**config.mk**
```make
export PLATFORM = asap7
export DESIGN_NAME = rob_buffer
export DESIGN_NICKNAME = d
export VERILOG_FILES = /design/src/rtl/rob_buffer_pkg.sv /design/src/rtl/rob_pointer.sv /design/src/rtl/rob_buffer.sv
export SDC_FILE = /design/constraint.sdc
export NUM_CORES = 2
export LEC_CHECK = 0
export BUFFER_PORTS_ARGS = -buffer_cell BUFx2_ASAP7_75t_R
export CORE_UTILIZATION = 55
export CORNER = TC
export CTS_BUF_LIST = BUFx8_ASAP7_75t_R
export DETAILED_ROUTE_END_ITERATION = 7
export GPL_ROUTABILITY_DRIVEN = 0
export MAX_ROUTING_LAYER = M5
export PLACE_DENSITY = 0.74
export SLEW_MARGIN = 5
export SYNTH_ARGS = -nofsm -noshare
export SYNTH_HDL_FRONTEND = slang
export SYNTH_HIERARCHICAL = 1
export SYNTH_MINIMUM_KEEP_SIZE = 0
export SYNTH_SLANG_ARGS = --single-unit
```
**constraint.sdc**
```tcl
# times in ps, capacitances in fF
create_clock -name clk -period 600 [get_ports clk]
set_input_delay 30 -clock clk [delete_from_list [all_inputs] [get_ports clk]]
set_output_delay 30 -clock clk [all_outputs]
set_load 2 [all_outputs]
```
**src/rtl/rob_buffer_pkg.sv**
```systemverilog
// Shared widths and payload types for the reorder buffer slice.
package rob_buffer_pkg;

  // Bus widths of the surrounding pipeline.
  localparam int DATA_BUS_WIDTH     = 32;
  localparam int REG_ADDR_BUS_WIDTH = 5;
  localparam int EXC_TYPE_BUS_WIDTH = 5;

  // Default geometry: 2^4 = 16 entries.
  localparam int ROB_ADDR_WIDTH_DEF = 4;

  // Exception code meaning "no exception detected before the ROB".
  localparam logic [EXC_TYPE_BUS_WIDTH-1:0] EXC_NONE = '0;

  // Per-entry control payload captured at dispatch. The PC and result
  // live in their own arrays because their width is a module parameter.
  typedef struct packed {
    logic                          reg_write_en;
    logic [REG_ADDR_BUS_WIDTH-1:0] reg_write_addr;
    logic [EXC_TYPE_BUS_WIDTH-1:0] exception_type;
    logic                          is_delayslot;
  } rob_ctrl_t;

  // An entry that already carries an exception needs no writeback.
  function automatic logic born_done(input logic [EXC_TYPE_BUS_WIDTH-1:0] exc);
    return exc != EXC_NONE;
  endfunction

endpackage

```
**src/rtl/rob_pointer.sv**
```systemverilog
// Wrap-bit pointer: index bits plus one extra MSB that toggles on every
// lap, so equal indices can be told apart as "empty" or "full".
module rob_pointer #(
  parameter int PTR_WIDTH = 5
) (
  input  logic                 clk,
  input  logic                 rst,
  input  logic                 clr_i,
  input  logic                 inc_i,
  output logic [PTR_WIDTH-1:0] ptr_o
);

  logic [PTR_WIDTH-1:0] ptr_q;
  logic [PTR_WIDTH-1:0] ptr_d;

  // Next pointer value: advance by one, wrapping naturally mod 2^PTR_WIDTH.
  always_comb begin
    ptr_d = ptr_q + PTR_WIDTH'(inc_i);
  end

  // Pointer register with synchronous reset and synchronous clear.
  always_ff @(posedge clk) begin
    if (rst || clr_i) begin
      ptr_q <= '0;
    end else begin
      ptr_q <= ptr_d;
    end
  end

  assign ptr_o = ptr_q;

endmodule

```
**src/rtl/rob_buffer.sv**
```systemverilog
// Reorder buffer: in-order allocation, out-of-order completion by index,
// in-order retirement on a registered commit port.
module rob_buffer
  import rob_buffer_pkg::*;
#(
  parameter int ROB_ADDR_WIDTH = ROB_ADDR_WIDTH_DEF,
  parameter int DATA_WIDTH     = DATA_BUS_WIDTH
) (
  input  logic                          clk,
  input  logic                          rst,
  input  logic                          flush,
  input  logic                          dispatch_en,
  input  logic                          dispatch_reg_write_en,
  input  logic [REG_ADDR_BUS_WIDTH-1:0] dispatch_reg_write_addr,
  input  logic [EXC_TYPE_BUS_WIDTH-1:0] dispatch_exception_type,
  input  logic                          dispatch_is_delayslot,
  input  logic [DATA_WIDTH-1:0]         dispatch_pc,
  output logic [ROB_ADDR_WIDTH-1:0]     dispatch_rob_addr,
  output logic                          rob_full,
  output logic                          rob_empty,
  input  logic                          wb_en,
  input  logic [ROB_ADDR_WIDTH-1:0]     wb_rob_addr,
  input  logic [DATA_WIDTH-1:0]         wb_data,
  input  logic                          commit_stall,
  output logic                          commit_en,
  output logic [ROB_ADDR_WIDTH-1:0]     commit_rob_addr,
  output logic                          commit_reg_write_en,
  output logic [REG_ADDR_BUS_WIDTH-1:0] commit_reg_write_addr,
  output logic [DATA_WIDTH-1:0]         commit_data,
  output logic [EXC_TYPE_BUS_WIDTH-1:0] commit_exception_type,
  output logic                          commit_is_delayslot,
  output logic [DATA_WIDTH-1:0]         commit_pc
);

  localparam int DEPTH     = 1 << ROB_ADDR_WIDTH;
  localparam int PTR_WIDTH = ROB_ADDR_WIDTH + 1;

  // Pointers and derived indices.
  logic [PTR_WIDTH-1:0]      head_q;
  logic [PTR_WIDTH-1:0]      tail_q;
  logic [ROB_ADDR_WIDTH-1:0] head_idx;
  logic [ROB_ADDR_WIDTH-1:0] tail_idx;

  // Per-entry status flags.
  logic [DEPTH-1:0] valid_q;
  logic [DEPTH-1:0] valid_d;
  logic [DEPTH-1:0] done_q;
  logic [DEPTH-1:0] done_d;

  // Payload storage (no reset needed: valid gates every use).
  rob_ctrl_t             ctrl_mem [DEPTH];
  logic [DATA_WIDTH-1:0] pc_mem   [DEPTH];
  logic [DATA_WIDTH-1:0] data_mem [DEPTH];

  // Cycle decisions.
  logic do_dispatch;
  logic wb_hit;
  logic do_retire;

  // Registered commit port.
  logic                          commit_en_q;
  logic [ROB_ADDR_WIDTH-1:0]     commit_rob_addr_q;
  logic                          commit_reg_write_en_q;
  logic [REG_ADDR_BUS_WIDTH-1:0] commit_reg_write_addr_q;
  logic [DATA_WIDTH-1:0]         commit_data_q;
  logic [EXC_TYPE_BUS_WIDTH-1:0] commit_exception_type_q;
  logic                          commit_is_delayslot_q;
  logic [DATA_WIDTH-1:0]         commit_pc_q;

  assign head_idx = head_q[ROB_ADDR_WIDTH-1:0];
  assign tail_idx = tail_q[ROB_ADDR_WIDTH-1:0];

  // Occupancy straight from the registered pointers. Full is therefore the
  // value before this cycle's retire, so a same-cycle retire cannot make
  // room for a same-cycle dispatch.
  assign rob_empty = (head_q == tail_q);
  assign rob_full  = (head_idx == tail_idx) &&
                     (head_q[ROB_ADDR_WIDTH] != tail_q[ROB_ADDR_WIDTH]);
  assign dispatch_rob_addr = tail_idx;

  // Flush dominates every other action in the same cycle. Retire looks only
  // at registered flags, so a writeback is seen one cycle later at the head.
  always_comb begin
    do_dispatch = dispatch_en && !rob_full && !flush;
    wb_hit      = wb_en && valid_q[wb_rob_addr] && !flush;
    do_retire   = valid_q[head_idx] && done_q[head_idx] && !commit_stall && !flush;
  end

  rob_pointer #(.PTR_WIDTH(PTR_WIDTH)) u_head (
    .clk   (clk),
    .rst   (rst),
    .clr_i (flush),
    .inc_i (do_retire),
    .ptr_o (head_q)
  );

  rob_pointer #(.PTR_WIDTH(PTR_WIDTH)) u_tail (
    .clk   (clk),
    .rst   (rst),
    .clr_i (flush),
    .inc_i (do_dispatch),
    .ptr_o (tail_q)
  );

  // Next valid/done flags: dispatch allocates, writeback completes, retire
  // frees. Retire is applied last so it wins over a writeback to the head.
  always_comb begin
    valid_d = valid_q;
    done_d  = done_q;
    for (int i = 0; i < DEPTH; i++) begin
      if (do_dispatch && (tail_idx == ROB_ADDR_WIDTH'(i))) begin
        valid_d[i] = 1'b1;
        done_d[i]  = born_done(dispatch_exception_type);
      end
      if (wb_hit && (wb_rob_addr == ROB_ADDR_WIDTH'(i))) begin
        done_d[i] = 1'b1;
      end
      if (do_retire && (head_idx == ROB_ADDR_WIDTH'(i))) begin
        valid_d[i] = 1'b0;
        done_d[i]  = 1'b0;
      end
    end
  end

  // Status flag registers.
  always_ff @(posedge clk) begin
    if (rst || flush) begin
      valid_q <= '0;
      done_q  <= '0;
    end else begin
      valid_q <= valid_d;
      done_q  <= done_d;
    end
  end

  // Payload writes. Dispatch targets the tail, which is never valid when a
  // dispatch is accepted, so it cannot collide with an accepted writeback.
  // Result data is zeroed at allocation so exception entries retire with 0.
  always_ff @(posedge clk) begin
    if (do_dispatch) begin
      ctrl_mem[tail_idx] <= '{reg_write_en:   dispatch_reg_write_en,
                              reg_write_addr: dispatch_reg_write_addr,
                              exception_type: dispatch_exception_type,
                              is_delayslot:   dispatch_is_delayslot};
      pc_mem[tail_idx]   <= dispatch_pc;
      data_mem[tail_idx] <= '0;
    end
    if (wb_hit) begin
      data_mem[wb_rob_addr] <= wb_data;
    end
  end

  // Commit port register: carries the retired head entry for one cycle,
  // otherwise all fields are driven to zero.
  always_ff @(posedge clk) begin
    if (rst || flush || !do_retire) begin
      commit_en_q             <= 1'b0;
      commit_rob_addr_q       <= '0;
      commit_reg_write_en_q   <= 1'b0;
      commit_reg_write_addr_q <= '0;
      commit_data_q           <= '0;
      commit_exception_type_q <= '0;
      commit_is_delayslot_q   <= 1'b0;
      commit_pc_q             <= '0;
    end else begin
      commit_en_q             <= 1'b1;
      commit_rob_addr_q       <= head_idx;
      commit_reg_write_en_q   <= ctrl_mem[head_idx].reg_write_en;
      commit_reg_write_addr_q <= ctrl_mem[head_idx].reg_write_addr;
      commit_data_q           <= data_mem[head_idx];
      commit_exception_type_q <= ctrl_mem[head_idx].exception_type;
      commit_is_delayslot_q   <= ctrl_mem[head_idx].is_delayslot;
      commit_pc_q             <= pc_mem[head_idx];
    end
  end

  assign commit_en             = commit_en_q;
  assign commit_rob_addr       = commit_rob_addr_q;
  assign commit_reg_write_en   = commit_reg_write_en_q;
  assign commit_reg_write_addr = commit_reg_write_addr_q;
  assign commit_data           = commit_data_q;
  assign commit_exception_type = commit_exception_type_q;
  assign commit_is_delayslot   = commit_is_delayslot_q;
  assign commit_pc             = commit_pc_q;

endmodule

```
==> metrics.md <==
| Metric | Value |
|---|---|
| Layout area overhead | `4.58%` |
| Status | `finished with violations` |
| Vias per inst | `8.32` |
| Detailed-route wire length | `21.3 mm` |
| Clock buffer depth | `3` |
| Crit path DAT | `660 ps` |
| P per Cell Area | `5570 mW/mm²` |
| Detailed-route via count | `64,700` |
| Worst VDD drop | `2.19 mV` |
| Least-Margin Pin Slew | `388 ps` |
| Pin count of the biggest net entering global routing | `173` |
| Max-slew violations | `101` |
| Global route overflow | `0` |
| Violated checks | `slew limit` |
| Cell Chain, Critical Path | `INVx4 -> BUFx10 -> BUFx10 -> BUFx24 -> OA211x2 -> OR3x1 -> AND3x1 -> OA211x2` |
| Total GRT Usage | `0.175` |
| Fin util | `0.578` |
| Max incr delay on CP | `74 ps` |
| Initial DRC count | `1,726` |
| Required @ worst endpoint | `698 ps` |
| TritonCTS Buffers | `160` |
| Area of the multi-input gates | `444 µm²` |
| Setup TNS | `0 ps` |
| Fin. Hold Viols | `0` |
| Routed len/inst | `2.73 µm` |
| Final setup violation count | `0` |
| Postcts setup bufs | `0` |
| Clock transition at the registers of the reported paths | `16 ps` |
| Yosys warning count | `34` |
| Sink Count | `1,339` |
| Synthesized area | `923 µm²` |
| Die Wd | `43.0 µm` |
| Fin crit share | `0.936` |
| Max stage delay cell, worst path | `OA211x2` |
| Vias in the first global route | `56,900` |
| Clock Latency Late Sink | `112 ps` |
| Worst setup margin | `38.1 ps` |
| Post-route ant nets | `0` |
| Port-buffer cells | `172` |
| Synth Instances | `7,242` |
| Max Clk Rate | `1780 MHz` |
| Synth Flop Type | `DFFHQNx1` |
| First-pass GRT wire length | `31.8 mm` |
| CTS tree | `done` |
| RSZ-0062 raised after global routing | `no` |
| Post-Place Worst Slack | `103 ps` |
| Root Driver | `BUFx8` |
| Leakage | `908 nW` |
| CP Class | `flop to flop` |
| Netlist cell types | `39` |
| Share of cells above drive strength 1 | `0.266` |
| Fill count | `8,379` |
| Pre-antenna DRT Iters | `4` |
| HPWL Detailed | `11.6 mm` |
| Sequential area share after synthesis | `0.423` |
| Antenna diode count | `0` |
| Max-slew headroom | `-0.212` |
| # hold bufs at CTS | `319` |
| DRC | `0` |
| CP startpoint kind | `flop` |
| Site Rows | `151` |
| Register Area | `390 µm²` |
| Final min period | `562 ps` |
| Die area | `0.00185 mm²` |
| FF+latch count, synth | `1,339` |
| Die H | `43.0 µm` |
| Nets | `7,377` |
| Starting density of the core | `0.553` |
| Element type at the critical path end | `flop` |
| Hold WC Path Type | `input port to flop` |
| Final Skew | `8.36 ps` |
| H-tree Lvls | `4` |
| Asr flop ratio synth | `0` |
| Maxcap violations | `0` |
| # resized after CTS | `0` |
| Syn avg cell area | `0.127 µm²` |
| I/O pin total | `173` |
| CORE AREA | `0.00167 mm²` |
| Syn nets | `7,328` |
| CP max FO | `98` |
## flip-flops by register name, summed over array words and instances (netlist names), 16 cells and up
name / cells
done_q: 16
commit_data: 32
commit_pc: 32
valid_q: 16
pc_mem: 512
data_mem: 512
ctrl_mem: 192
## metrics by stage
stage / cells / area [µm²] / hold WS, ps / power, mW
final: 7779 / 965 / 15.1 / 5.37
after detailed placement: 7185 / 904 / 61.2 / 3.38
after global routing: 7779 / 965 / 5.43 / 5.50
after floorplan: 7242 / 923 / 38.2 / 3.33
after CTS: 7776 / 964 / 0.539 / 5.37
after global placement: 7185 / 904 / 61.9 / 3.38
## layout make-up
type	count	share of cell area
Clock inverter	86	0.00461
Clock buffer	186	0.0337
Inverter	737	0.0338
Tap cell	378	0.0114
Timing Repair Buffer	604	0.0520
Multi-Input combinational cell	4449	0.460
Sequential cell	1339	0.404
## cell usage in the layout (no fill, tap or decap), types with 11 or more instances in the layout
master / instances
BUFx3: 62
INVx2: 14
AND4x1: 18
OAI21x1: 34
AO22x2: 76
NOR2x1: 755
INVx3: 14
AOI21x1: 14
OA21x2: 312
AO22x1: 405
AOI221x1: 15
INVx1: 786
AND3x1: 350
BUFx10: 11
AOI211x1: 16
NAND2x1: 910
OA211x2: 697
OR2x2: 14
AND2x2: 21
OR3x1: 314
BUFx2: 491
BUFx6f: 37
AO21x1: 448
BUFx8: 186
DFFHQNx1: 1339
## logic make-up (layout without fill, tap and decap cells)
logic type	after synthesis	after routing	share of synthesized area
and+or+nand+nor	2417	2417	0.231
buffers and inverters	1454	1613	0.0959
DFF	1339	1339	0.423
AOI/OAI and AO/OA	2019	2019	0.247
xor gates and xnor gates	13	13	0.00232
## synthesized netlist by cell type (all sizes together) (14+ instances only)
cell	count	share of area
DFFHQN	1339	0.42
NAND2	914	0.087
NOR2	757	0.072
INV	737	0.035
BUF	717	0.061
OA211	697	0.088
AO22	481	0.070
AO21	448	0.042
AND3	350	0.033
OR3	314	0.030
OA21	312	0.034
OAI21	34	0.0043
AND2	26	0.0028
AND4	18	0.0020
AOI211	16	0.0030
AOI221	15	0.0033
AOI21	14	0.0018
OR2	14	0.0013
## layer usage
| metal | up-vias | routed length (µm) | GRT usage |
|---|---|---|---|
| M1 | 24500 | - | - |
| M2 | 35800 | 8080 | 0.326 |
| M3 | 3964 | 10500 | 0.279 |
| M4 | 433 | 2260 | 0.0248 |
| M5 | 0 | 468 | 0.0229 |
| M6 | 0 | 0 | - |
| M7 | - | 0 | - |
## path summary, 6_finish.rpt
kind                                 startpoint       endpoint  slack (ps)  depth (start not counted)
worst min register to register       valid_q[8]     valid_q[8]          63                          1
worst min-delay path             dispatch_pc[4]  pc_mem[10][4]          15                          5
worst max register to register  u_head/ptr_o[1]   commit_pc[7]          38                          8
worst max-delay path            u_head/ptr_o[1]   commit_pc[7]          38                          8
## worst max-delay path: cells and delay by family (launching register included)
family / cells / cell delay [ps]
AOI/OAI and AO/OA: 2 / 108
DFF: 1 / 67
and+or+nand+nor: 2 / 51
buffers and inverters: 4 / 199
## report_power, final
part,switching (mW),internal (mW)
logic,0.181,0.255
clock network,0.956,1.08
registers,0.0840,2.82
total,1.22,4.15
Note: power is estimated with default switching activity, not from simulation.
